===== config.mk =====
export PLATFORM = ihp-sg13g2
export DESIGN_NAME = duokeyin
export DESIGN_NICKNAME = d
export VERILOG_FILES = /design/src/rtl/duokeyin.sv
export SDC_FILE = /design/constraint.sdc
export NUM_CORES = 1
export LEC_CHECK = 0
export ABC_CLOCK_PERIOD_IN_PS = 980
export BUFFER_PORTS_ARGS = -buffer_cell sg13g2_buf_4
export CORE_MARGIN = 20
export CORE_UTILIZATION = 54
export DETAILED_ROUTE_END_ITERATION = 12
export PLACE_DENSITY_LB_ADDON = 0.25
export SLEW_MARGIN = 40
export SYNTH_ARGS = -nofsm -noshare
export SYNTH_HDL_FRONTEND = slang
export SYNTH_SLANG_ARGS = --single-unit

===== constraint.sdc =====
create_clock -name csi_clk -period 0.98 [get_ports csi_clk]
set_input_delay 0.147 -clock csi_clk [delete_from_list [all_inputs] [get_ports csi_clk]]
set_output_delay 0.147 -clock csi_clk [all_outputs]
set_load 0.01 [all_outputs]

===== src/rtl/duokeyin.sv =====
// Avalon-MM key input slave: synchronises, debounces and edge-captures active-low pins.
// Read latency 1, no wait states (never backpressures); irq is a registered |(EDGE & MASK).
module duokeyin #(
  parameter int WIDTH           = 8,
  parameter int DEBOUNCE_CYCLES = 50000
) (
  input  logic             csi_clk,
  input  logic             csi_reset_n,
  input  logic [1:0]       avs_s1_address,
  input  logic             avs_s1_read,
  input  logic             avs_s1_write,
  input  logic [15:0]      avs_s1_writedata,
  input  logic [1:0]       avs_s1_byteenable,
  output logic [15:0]      avs_s1_readdata,
  input  logic [WIDTH-1:0] coe_keys,
  output logic             ins_irq
);

  localparam int            CW       = $clog2(DEBOUNCE_CYCLES + 1);
  localparam logic [CW-1:0] CNT_LAST = CW'(DEBOUNCE_CYCLES - 1);

  localparam logic [1:0] REG_DATA   = 2'd0;
  localparam logic [1:0] REG_EDGE   = 2'd1;
  localparam logic [1:0] REG_MASK   = 2'd2;
  localparam logic [1:0] REG_CONFIG = 2'd3;

  logic [WIDTH-1:0] sync1, sync2;
  logic [WIDTH-1:0] level;
  logic [WIDTH-1:0] stable, stable_nxt;
  logic [CW-1:0]    cnt_q   [WIDTH];
  logic [CW-1:0]    cnt_nxt [WIDTH];
  logic [WIDTH-1:0] edge_q, mask_q;
  logic [1:0]       cfg_q;
  logic [WIDTH-1:0] edge_set, edge_clr;
  logic [15:0]      be_bits;
  logic [WIDTH-1:0] be_w, wr_bits;
  logic [15:0]      rd_mux;
  logic             wr_edge, wr_mask, wr_cfg;

  // Per-bit debounce: any sample matching the stable level restarts the count.
  always_comb begin
    level = ~sync2;
    stable_nxt = stable;
    for (int i = 0; i < WIDTH; i++) begin
      cnt_nxt[i] = '0;
      if (level[i] != stable[i]) begin
        if (cnt_q[i] == CNT_LAST) begin
          stable_nxt[i] = level[i];
        end else begin
          cnt_nxt[i] = cnt_q[i] + CW'(1);
        end
      end
    end
  end

  always_comb begin
    be_bits  = {{8{avs_s1_byteenable[1]}}, {8{avs_s1_byteenable[0]}}};
    be_w     = WIDTH'(be_bits);
    wr_bits  = WIDTH'(avs_s1_writedata & be_bits);
    wr_edge  = avs_s1_write && (avs_s1_address == REG_EDGE);
    wr_mask  = avs_s1_write && (avs_s1_address == REG_MASK);
    wr_cfg   = avs_s1_write && (avs_s1_address == REG_CONFIG) && avs_s1_byteenable[0];
    edge_set = (cfg_q[0] ? (stable_nxt & ~stable) : '0)
             | (cfg_q[1] ? (~stable_nxt & stable) : '0);
    edge_clr = wr_edge ? wr_bits : '0;
    rd_mux   = 16'h0000;
    case (avs_s1_address)
      REG_DATA: rd_mux = 16'(stable);
      REG_EDGE: rd_mux = 16'(edge_q);
      REG_MASK: rd_mux = 16'(mask_q);
      default:  rd_mux = {14'b0, cfg_q};
    endcase
  end

  always_ff @(posedge csi_clk or negedge csi_reset_n) begin
    if (!csi_reset_n) begin
      sync1           <= '1;
      sync2           <= '1;
      stable          <= '0;
      for (int i = 0; i < WIDTH; i++) cnt_q[i] <= '0;
      edge_q          <= '0;
      mask_q          <= '0;
      cfg_q           <= 2'b01;
      avs_s1_readdata <= 16'h0000;
      ins_irq         <= 1'b0;
    end else begin
      sync1  <= coe_keys;
      sync2  <= sync1;
      stable <= stable_nxt;
      for (int i = 0; i < WIDTH; i++) cnt_q[i] <= cnt_nxt[i];
      // A capture in the same cycle as a W1C clear survives.
      edge_q <= (edge_q & ~edge_clr) | edge_set;
      if (wr_mask) mask_q <= (mask_q & ~be_w) | wr_bits;
      if (wr_cfg) cfg_q <= avs_s1_writedata[1:0];
      ins_irq <= |(edge_q & mask_q);
      if (avs_s1_read) avs_s1_readdata <= rd_mux;
    end
  end

endmodule

Word level (Yosys, flattened, before mapping)

Cells that the tools add are included.

Add/sub/neg operators: 8
Equal/unequal tests: 19
Muxes and demuxes: 36
Bitwise gates (word level): 14
Reductions and logical operators: 6

Operator list:

| kind                    | number |
|---|---|
| $mux W16                | 16 |
| $add A16 B1 Y16 const B | 8 |
| $eq A16 B16 Y1 const B  | 8 |
| $and A8 B8 Y8           | 6 |
| $not A8 Y8              | 5 |
| $mux W8                 | 3 |
| $or A8 B8 Y8            | 3 |
| $pmux W8 S3             | 1 |
| $mux W1                 | 16 |
| $ne A1 B1 Y1            | 8 |
| $reduce_or A8 Y1        | 1 |
| $eq A2 B2 Y1 const B    | 2 |
| $logic_and A1 B1 Y1     | 4 |
| $eq A2 B1 Y1 const B    | 1 |
| $logic_not A2 Y1        | 1 |

Register bits after elaboration: 187
Output and inout bits: 17
Word-level logic and storage cells: 99

Logic depth before layout (Yosys ltp)

Gate-level depths: netlist (run 1).

Depth in word-level cells: 8
Gate-level depth with buffers: 7

Least setup slack after synthesis (run 1)

Ideal clock, no wire load.

Path type: flip-flop to flip-flop
Start point: register cnt_q[96] (netlist bit)
End point: register cnt_q[110] (netlist bit)
Library setup time: 119 ps
Arrival: 874 ps
Required time: 861 ps
Slack: -14 ps
Cell stages (with the launch flop): 8
Path buffers: 3
Clock period less this slack: 994 ps
Cells stage by stage: dfrbpq_1 -> buf_8 -> nand4_1 -> buf_4 -> nor4_2 -> a21o_2 -> buf_8 -> nor2_2

RTL lines:

| element     | RTL line | source |
|---|---|---|
| from (decl) | 30       | `logic [CW-1:0] cnt_q [WIDTH];` |

==> metrics.txt, run 1 <==
post-layout worst setup margin -22.6 ps; Synth Flop Type dfrbpq_1; R2R Path Start cnt_q[35]$_DFF_PN0_; residual DRC count 0; I/O Buffers 31; Setup TNS -75.5 ps; row count 44; Post-DRT Antenna Nets 0; Total Wirelength 26700 um; IO Count 49; post-route minimum period 1000 ps; Area Growth Syn to Fin 26.9%; final hold viol count 0; Clock Latency Late Sink 380 ps; unique cell type count in the Yosys netlist 33; period utilization 1.02; share of the synthesized area in the top cell type 0.548; Die W 212 um; Overflow after GRT 0; Critical Path AT 1250 ps; CTS HTree Levels 5; cell area after layout 20300 um^2; worst setup path class flop to flop; Max Cap Viol 0; number of synthesized register bits 179; wire length of the first global-routing pass 41300 um; CTS max path bufs 3; number of global-route vias before repair 6790; hold_ws 96.7 ps; Worst VDD drop 0.0188 V; fraction of layout cells with a size suffix above 1 0.224; antenna violations before repair 0; Initial DRC Count 281; dominant cell by count in the synthesized netlist dfrbpq_1; final antenna diode count 0; post-DP HPWL 17800 um; Clock Skew 15.0 ps; clk slew on worst S/H paths 30 ps; fin cells 1163; PwrDens 908 nW/um^2; Synth Warn # 1; Nets 1184; Final setup viols 11; CTS tree built; startpoint class of the critical path flop; core box area 28600 um^2; clock root buffer buf_8; cts bufs inserted 49; num tapcells 0; GRT Total Usage 0.0759; wire length per cell 22.9 um; Initial Utilization 0.560; # fillers 1195; Peak Freq 997 MHz; Placer Congestion 0.488; r2r worst-path depth 6; Least-Margin Pin Slew 224 ps; synth top area cells dfrbpq_1, xnor2_1, nor2_1; Critical Path Fanout Max 7; area of the mapped netlist 16000 um^2; status finished, violations left; pin count of the biggest net entering global routing 17; First-pass DRT Iterations 4; Min-Delay Path Class input pin to asynchronous set/reset pin; Sink Count 179; Data required, critical path 1230 ps; placed cell area 17300 um^2; static leakage 669 nW; violated checks fanout limit, setup timing; top cells by count, synth dfrbpq_1, nor2_1, xnor2_1, inv_1, nand2_1; Gate Count Post-Synth 891; RSZ-0062 raised after global routing yes; synthesized area per cell 18.0 um^2; flop2flop setup slack -20 ps; die height 212 um; total die area 45000 um^2; critical path capture point type flop; Final Core Density 0.711; Synth area leader dfrbpq_1; Rel. slew slack 0.911; Register Area 8810 um^2; Final Max Slew Viols 0; Seq/Total Area, Yosys 0.548; via count 6791; worst reg2reg path endpoint cnt_q[46]$_DFF_PN0_; Multi-input gate area 6860 um^2; post-DR vias/cell 5.84; placed insts 1041; max-fanout violation count 1
cell type report:
| class | count | share of cell area |
|---|---|---|
| clock buffer | 49 | 0.0740 |
| clock inverter | 13 | 0.00348 |
| inverter | 53 | 0.0142 |
| multi-input combinational | 591 | 0.337 |
| sequential | 179 | 0.434 |
| tie | 8 | 0.00286 |
| timing repair buffer | 270 | 0.134 |
power by group:
group,total [W],switching (W),internal [W]
clock,0.00721,0.00233,0.00488
combinational,0.000845,0.000432,0.000414
sequential,0.0104,0.000140,0.0103
total,0.0185,0.00290,0.0156
cell families after synthesis:
kind of cell,count (synthesis),synth area share
DFF,179,0.548
AOI/OAI and AO/OA,54,0.0333
muxes,26,0.0320
xor gates and xnor gates,125,0.113
buffers and inverters,120,0.0596
and+or+nand+nor,386,0.214
other,1,0.000453
registers in the layout (all words and copies together), names as in the netlist:
| name | flops |
|---|---|
| avs_s1_readdata | 8 |
| cfg_q | 2 |
| cnt_q | 128 |
| edge_q | 8 |
| ins_irq | 1 |
| mask_q | 8 |
| stable | 8 |
| sync1 | 8 |
| sync2 | 8 |
metal layers:
layer	global-route usage	part of all wire	vias up	wire (um)
Metal1	-	-	3625	-
Metal2	0.194	0.57	3046	15100
Metal3	0.117	0.41	120	10900
Metal4	0.000691	0.024	0	644
Metal5	0	0	-	0
what timing repair did:
action	in CTS	in global routing
resized for setup	17	119
cloned	0	0
hold buffers	17	0
setup buffers	12	31
hold endpoints to repair	22	0
pin swaps	13	80
endpoints found under the setup margin	32	97
cells in the final DEF, fill, tap and decap left out, drive strengths merged:
master | synthesis | layout
a21o | 1 | 1
a21oi | 8 | 8
a22oi | 18 | 18
and2 | 1 | 1
and4 | 3 | 3
buf | 67 | 302
dfrbpq | 179 | 179
dlygate4sd3 | 0 | 17
inv | 53 | 66
mux2 | 24 | 24
mux4 | 2 | 2
nand2 | 37 | 37
nand2b | 7 | 7
nand3 | 28 | 28
nand4 | 35 | 35
nor2 | 155 | 155
nor2b | 21 | 21
nor3 | 28 | 28
nor4 | 34 | 34
o21ai | 27 | 27
or2 | 23 | 23
or3 | 3 | 3
or4 | 11 | 11
tielo | 1 | 8
xnor2 | 105 | 105
xor2 | 20 | 20
critical path: stages, from the launching register on:
cell and delay, ps:
dfrbpq_1 180, buf_1 70, nand4_1 120, buf_4 130
nor4_2 180, xnor2_1 150, nor2_2 60
metrics by stage:
step | total power, W | worst slack [ps]
finish | 0.0185 | -22.6
global route | 0.0190 | -142
CTS | 0.0185 | -20.9
detailed placement | 0.0113 | -57.8
global placement | 0.0112 | -49.6
floorplan | 0.0108 | 9.53
worst max-delay path by stage:
stage | startpoint | end | slack (ps) | depth (start not counted)
6_report | cnt_q[35]$_DFF_PN0_ | cnt_q[46]$_DFF_PN0_ | -20 | 6
3_5_place_dp | cnt_q[51]$_DFF_PN0_ | cnt_q[61]$_DFF_PN0_ | -60 | 5
3_3_place_gp | cnt_q[51]$_DFF_PN0_ | cnt_q[58]$_DFF_PN0_ | -50 | 6
4_1_cts | cnt_q[96]$_DFF_PN0_ | cnt_q[100]$_DFF_PN0_ | -20 | 5
2_1_floorplan | cnt_q[32]$_DFF_PN0_ | cnt_q[46]$_DFF_PN0_ | 10 | 7
5_1_grt | cnt_q[35]$_DFF_PN0_ | cnt_q[46]$_DFF_PN0_ | -140 | 6
(Power assumes the default switching activity.)
==> run 2, diff against run 1 <==
--- a/config.mk
+++ b/config.mk
@@ -11,6 +11,7 @@
 export CORE_UTILIZATION = 54
 export DETAILED_ROUTE_END_ITERATION = 12
 export PLACE_DENSITY_LB_ADDON = 0.25
+export SETUP_SLACK_MARGIN = 0.5
 export SLEW_MARGIN = 40
 export SYNTH_ARGS = -nofsm -noshare
 export SYNTH_HDL_FRONTEND = slang
==> run 2 against run 1 <==
Against the previous run: routed wire length grew 17%; flip-flop and latch count is the same; die area is the same; setup slack lost 59 ps; power grew 2.6%; cell count grew 8.1%; the flow still finishes with violations (fanout limit, setup timing); maximum frequency shrank 5.6%; sequential power is essentially flat; combinational power grew 38%; largest cell class unchanged; clock-buffer cell count grew 3; register-to-register slack lost 60 ps; first-iteration DRC count grew 45%.
==> metrics.txt, run 2 (same netlist as run 1, synthesis figures left out) <==
status finished, violations left (unchanged); violated checks fanout limit, setup timing (unchanged); Worst VDD drop 0.0155 V (was 0.0188 V); most frequent cells in the layout buf_1, xnor2_1, dfrbpq_1 (was buf_1, dfrbpq_1, nor2_1); critical path capture point type flop (unchanged); cts bufs inserted 49 (unchanged); Max Cap Viol 0 (unchanged); RSZ-0062 raised after global routing yes (unchanged); via count 7436 (was 6791); Total Wirelength 31200 um (was 26700 um); post-DR vias/cell 5.92 (was 5.84); Peak Freq 942 MHz (was 997 MHz); period utilization 1.08 (was 1.02); clock root buffer buf_8 (unchanged); Placer Congestion 0.480 (was 0.488); Clock Latency Late Sink 370 ps (was 380 ps); GRT Total Usage 0.0892 (was 0.0759); Clock Skew 6.77 ps (was 15.0 ps); Post-DRT Antenna Nets 0 (unchanged); wire length on Metal2 18600 um (was 15100 um); commonest non-fill, non-tap cell in the layout buf_1 (unchanged); post-layout worst setup margin -82.0 ps (was -22.6 ps); final antenna diode count 0 (unchanged); Final setup viols 30 (was 11); Tot Pwr 0.0189 W (was 0.0185 W); critical path, cell by cell nand4_1 -> buf_4 -> nor4_2 -> a21o_2 -> nor2_2 (was buf_1 -> nand4_1 -> buf_4 -> nor4_2 -> xnor2_1 -> nor2_2); Area Growth Syn to Fin 37.1% (was 26.9%); Critical Path Fanout Max 6 (was 7); Overflow after GRT 0 (unchanged); Metal4 routed WL 1240 um (was 644 um); Initial DRC Count 408 (was 281); CP max stage delay 230 ps (was 180 ps); fin cells 1257 (was 1163); residual DRC count 0 (unchanged); Critical-path top delay cell a21o_2 (was dfrbpq_1); die height 212 um (unchanged); startpoint class of the critical path flop (unchanged); wire length of the first global-routing pass 48000 um (was 41300 um); First-pass DRT Iterations 4 (unchanged); Critical Path AT 1320 ps (was 1250 ps); I/O Buffers 31 (unchanged); placed insts 1055 (was 1041); post-DP HPWL 19600 um (was 17800 um); pin count of the biggest net entering global routing 17 (unchanged); max reg flops 128 (unchanged); worst setup path class flop to flop (unchanged); PwrDens 863 nW/um^2 (was 908 nW/um^2); final hold viol count 0 (unchanged); post-route minimum period 1060 ps (was 1000 ps); hold_ws 40.1 ps (was 96.7 ps); num tapcells 0 (unchanged); Final Max Slew Viols 0 (unchanged); Sink Count 179 (unchanged); wire length per cell 24.8 um (was 22.9 um); fraction of layout cells with a size suffix above 1 0.345 (was 0.224); max-fanout violation count 1 (unchanged); Data required, critical path 1230 ps (about the same); Min-Delay Path Class input pin to flop (was input pin to asynchronous set/reset pin); CTS tree built (unchanged); Initial Utilization 0.560 (unchanged); routed wl Metal3 11400 um (was 10900 um); Die W 212 um (unchanged); CTS max path bufs 3 (unchanged); Setup TNS -861 ps (was -75.5 ps); row count 44 (unchanged); Least-Margin Pin Slew 237 ps (was 224 ps); static leakage 615 nW (was 669 nW); CTS HTree Levels 5 (unchanged); number of global-route vias before repair 7575 (was 6790); clk slew on worst S/H paths 30 ps (about the same); antenna violations before repair 0 (unchanged); total die area 45000 um^2 (unchanged); Nets 1275 (was 1184); Rel. slew slack 0.905 (was 0.911); core box area 28600 um^2 (unchanged); IO Count 49 (unchanged); register with the most flip-flops cnt_q (unchanged)
run 2: final timing paths:
check                                     from               endpoint  slack, ps  cells after the start
hold reg to reg             sync1[0]$_DFF_PN1_     sync2[0]$_DFF_PN1_        190                      0
max in group asynchronous          csi_reset_n  mask_q[5]$_DFFE_PN0P_        590                      3
setup / recovery           cnt_q[96]$_DFF_PN0_   cnt_q[100]$_DFF_PN0_        -80                      5
hold / removal             avs_s1_writedata[6]    edge_q[6]$_DFF_PN0_         40                      4
min in group asynchronous          csi_reset_n     cnt_q[5]$_DFF_PN0_        110                      2
setup reg to reg           cnt_q[96]$_DFF_PN0_   cnt_q[100]$_DFF_PN0_        -80                      5
run 2: per-stage QoR:
step	area, um^2	utilization	setup WS (ps)
global placement	18000	0.628	1.32
CTS	21300	0.746	-24.5
floorplan	16700	-	12.6
global route	22000	0.768	-129
detailed placement	18000	0.628	-51.3
finish	22000	0.768	-82.0
run 2: critical path: cells and delay by family, from the launching register on:
kind / cells / cell delay, ps
flops: 1 / 190
buf+inv: 1 / 150
simple gates: 3 / 370
compound gates: 1 / 230
run 2: area by class of cell:
| class | count | area [um^2] |
|---|---|---|
| fill | 1025 | 6620 |
| multi-input combinational | 591 | 7070 |
| timing repair buffer | 361 | 4010 |
| sequential | 179 | 8930 |
| tie | 8 | 58.1 |
| clock inverter | 13 | 70.8 |
| inverter | 53 | 296 |
| clock buffer | 52 | 1530 |
run 2: report_power, final:
part | switching, W | total, W | internal, W
Combinational | 0.000534 | 0.00117 | 0.000632
Clock | 0.00239 | 0.00731 | 0.00492
Sequential | 0.000156 | 0.0105 | 0.0103
Total | 0.00308 | 0.0189 | 0.0159
run 2: routing by layer:
metal | track usage | vias up | part of all wire
Metal2 | 0.253 | 3390 | 0.60
Metal5 | 0 | - | 0.00054
Metal3 | 0.117 | 228 | 0.36
Metal1 | - | 3816 | -
Metal4 | 0.00276 | 2 | 0.040
run 2: timing repair:
action                                  4_1_cts  5_1_grt
resized for setup                           182       64
endpoints found under the setup margin      170      171
setup buffers                                73       47
hold buffers                                 17        0
hold endpoints to repair                     22        0
pin swaps                                   120       94
==> run 3, diff against run 2 <==
--- a/config.mk
+++ b/config.mk
@@ -7,10 +7,12 @@
 export LEC_CHECK = 0
 export ABC_CLOCK_PERIOD_IN_PS = 980
 export BUFFER_PORTS_ARGS = -buffer_cell sg13g2_buf_4
+export CORE_ASPECT_RATIO = 0.5
 export CORE_MARGIN = 20
 export CORE_UTILIZATION = 54
 export DETAILED_ROUTE_END_ITERATION = 12
 export PLACE_DENSITY_LB_ADDON = 0.25
+export RECOVER_POWER = 50
 export SETUP_SLACK_MARGIN = 0.5
 export SLEW_MARGIN = 40
 export SYNTH_ARGS = -nofsm -noshare
==> run 3 against run 2 <==
Against the previous run: the run still ends with fanout limit, setup timing unresolved; setup slack improved by 20 ps; sequential share of layout area decreased by 0.71 points; sequential power about the same; routed wire length increased by 9.0%; clock-buffer cell count decreased by 1; worst hold slack got worse by 1.9 ps; clock skew increased by 0.75 ps.
==> metrics.txt, run 3 (same netlist as run 1, synthesis figures left out) <==
Final Max Slew Viols 0 (unchanged); post-DP HPWL 18800 um (was 19600 um); Clock Latency Late Sink 370 ps (about the same); status finished, violations left (unchanged); Total Wirelength 34000 um (was 31200 um); hold_ws 38.3 ps (was 40.1 ps); core box area 28500 um^2 (was 28600 um^2); Sw Ratio 0.166 (was 0.163); post-route minimum period 1040 ps (was 1060 ps); Data required, critical path 1230 ps (about the same); fin cells 1300 (was 1257); flop2flop setup slack -60 ps (was -80 ps); Overflow after GRT 0 (unchanged); Initial Utilization 0.563 (was 0.560); placed insts 1055 (unchanged); RSZ-0062 raised after global routing yes (unchanged); Min-Delay Path Class input pin to flop (unchanged); total die area 45900 um^2 (was 45000 um^2); post-layout worst setup margin -61.9 ps (was -82.0 ps); violated checks fanout limit, setup timing (unchanged); Final setup viols 56 (was 30); most frequent cells in the layout buf_1, xnor2_1, dfrbpq_2 (was buf_1, xnor2_1, dfrbpq_1); Sink Count 179 (unchanged); wire length of the first global-routing pass 49900 um (was 48000 um); max-fanout violation count 1 (unchanged); # fillers 955 (was 1025); fraction of layout cells with a size suffix above 1 0.355 (was 0.345); Worst VDD drop 0.0153 V (was 0.0155 V); Hold EP edge_q[2]$_DFF_PN0_ (was edge_q[6]$_DFF_PN0_); R2R Path Start cnt_q[82]$_DFF_PN0_ (was cnt_q[96]$_DFF_PN0_); IO Count 49 (unchanged); Initial DRC Count 525 (was 408); clock root buffer buf_8 (unchanged); die height 162 um (was 212 um); period utilization 1.06 (was 1.08); r2r worst-path depth 6 (was 5); row count 31 (was 44); Critical Path Fanout Max 6 (unchanged); register with the most flip-flops cnt_q (unchanged); worst setup path class flop to flop (unchanged); Seq pwr share 0.551 (was 0.553); Combinational Power Share 0.063 (was 0.062); Post-DRT Antenna Nets 0 (unchanged); Clock Skew 7.52 ps (was 6.77 ps); wire length per cell 26.2 um (was 24.8 um); via count 7763 (was 7436); worst hold start avs_s1_writedata[2] (was avs_s1_writedata[6]); max reg flops 128 (unchanged); Rel. slew slack 0.901 (was 0.905); clk slew on worst S/H paths 30 ps (about the same); P_sw 0.00316 W (was 0.00308 W); Register Area 8940 um^2 (was 8930 um^2); Max Cap Viol 0 (unchanged); Peak Freq 960 MHz (was 942 MHz); static leakage 596 nW (was 615 nW); number of global-route vias before repair 7603 (was 7575); worst hold stages 4 (unchanged); CTS tree built (unchanged); final antenna diode count 0 (unchanged); PwrDens 849 nW/um^2 (was 863 nW/um^2); clock power share 0.386 (about the same); Die W 284 um (was 212 um); final hold viol count 0 (unchanged); commonest non-fill, non-tap cell in the layout buf_1 (unchanged); critical path capture point type flop (unchanged); num tapcells 0 (unchanged); startpoint class of the critical path flop (unchanged); I/O Buffers 31 (unchanged); Placer Congestion 0.460 (was 0.480); Critical Path AT 1300 ps (was 1320 ps); GRT Total Usage 0.0903 (was 0.0892); pin count of the biggest net entering global routing 17 (unchanged); worst reg2reg path endpoint cnt_q[88]$_DFF_PN0_ (was cnt_q[100]$_DFF_PN0_); pre-CTS setup slack -42.8 ps (was -51.3 ps); internal cell power 0.0159 W (about the same); cts bufs inserted 49 (unchanged); Area Growth Syn to Fin 39.9% (was 37.1%); CTS HTree Levels 5 (unchanged); Multi-input gate area 7120 um^2 (was 7070 um^2); residual DRC count 0 (unchanged); post-DR vias/cell 5.97 (was 5.92); CTS max path bufs 3 (unchanged); Least-Margin Pin Slew 247 ps (was 237 ps); First-pass DRT Iterations 5 (was 4); Nets 1319 (was 1275); antenna violations before repair 0 (unchanged)
-- run 3: routing by layer --
metal | wire length [um] | vias up | share of wire | global-route usage
Metal1 | - | 3899 | - | -
Metal3 | 11900 | 292 | 0.35 | 0.118
Metal5 | 23 | - | 0.00068 | 0
Metal2 | 20000 | 3567 | 0.59 | 0.255
Metal4 | 2090 | 5 | 0.061 | 0.00450
-- run 3: worst max-delay path by stage --
| stage | start | end | slack, ps | cells after the start |
|---|---|---|---|---|
| CTS | cnt_q[51]$_DFF_PN0_ | stable[4]$_DFF_PN0_ | -20 | 5 |
| global placement | cnt_q[83]$_DFF_PN0_ | cnt_q[95]$_DFF_PN0_ | -30 | 5 |
| detailed placement | cnt_q[83]$_DFF_PN0_ | cnt_q[91]$_DFF_PN0_ | -40 | 5 |
| floorplan | cnt_q[32]$_DFF_PN0_ | cnt_q[41]$_DFF_PN0_ | 10 | 7 |
| global route | cnt_q[82]$_DFF_PN0_ | cnt_q[88]$_DFF_PN0_ | -150 | 6 |
| finish | cnt_q[82]$_DFF_PN0_ | cnt_q[88]$_DFF_PN0_ | -60 | 6 |
-- run 3: through the flow --
step	util	total power, W	instance area (um^2)	TNS (ps)
CTS	0.760	0.0189	21600	-66.1
global route	0.787	0.0195	22400	-6100
finish	0.787	0.0190	22400	-1340
floorplan	-	0.0109	16700	0
global placement	0.633	0.0113	18000	-30.6
detailed placement	0.634	0.0113	18000	-395
-- run 3: worst max-delay path, cell delays in order, from the launching register on --
cell and delay [ps]:
dfrbpq_2 190, nand4_1 100, buf_2 120, or4_1 190, o21ai_1 130, buf_4 150, nor2_2 40
-- run 3: final cells by class --
cell class,count,area share
flip-flops and latches,179,0.399
multi-input cells,591,0.318
repair buffers,405,0.196
clock buffers,51,0.0678
inverters,53,0.0134
clock inverters,13,0.00316
tie cells,8,0.00259
-- run 3: power by group through the flow --
stage | Sequential, W | Combinational [W] | Clock [W]
6_report | 0.0105 | 0.00120 | 0.00734
5_1_grt | 0.0105 | 0.00128 | 0.00772
3_5_place_dp | 0.0105 | 0.000815 | 0
4_1_cts | 0.0104 | 0.00109 | 0.00732
3_3_place_gp | 0.0105 | 0.000796 | 0
2_1_floorplan | 0.0105 | 0.000404 | 0
-- run 3: what timing repair did --
item	4_1_cts	5_1_grt
setup buffers	103	60
hold buffers	18	0
hold endpoints to repair	24	0
endpoints found under the setup margin	169	172
gates resized for setup	198	98
pin swaps	109	119
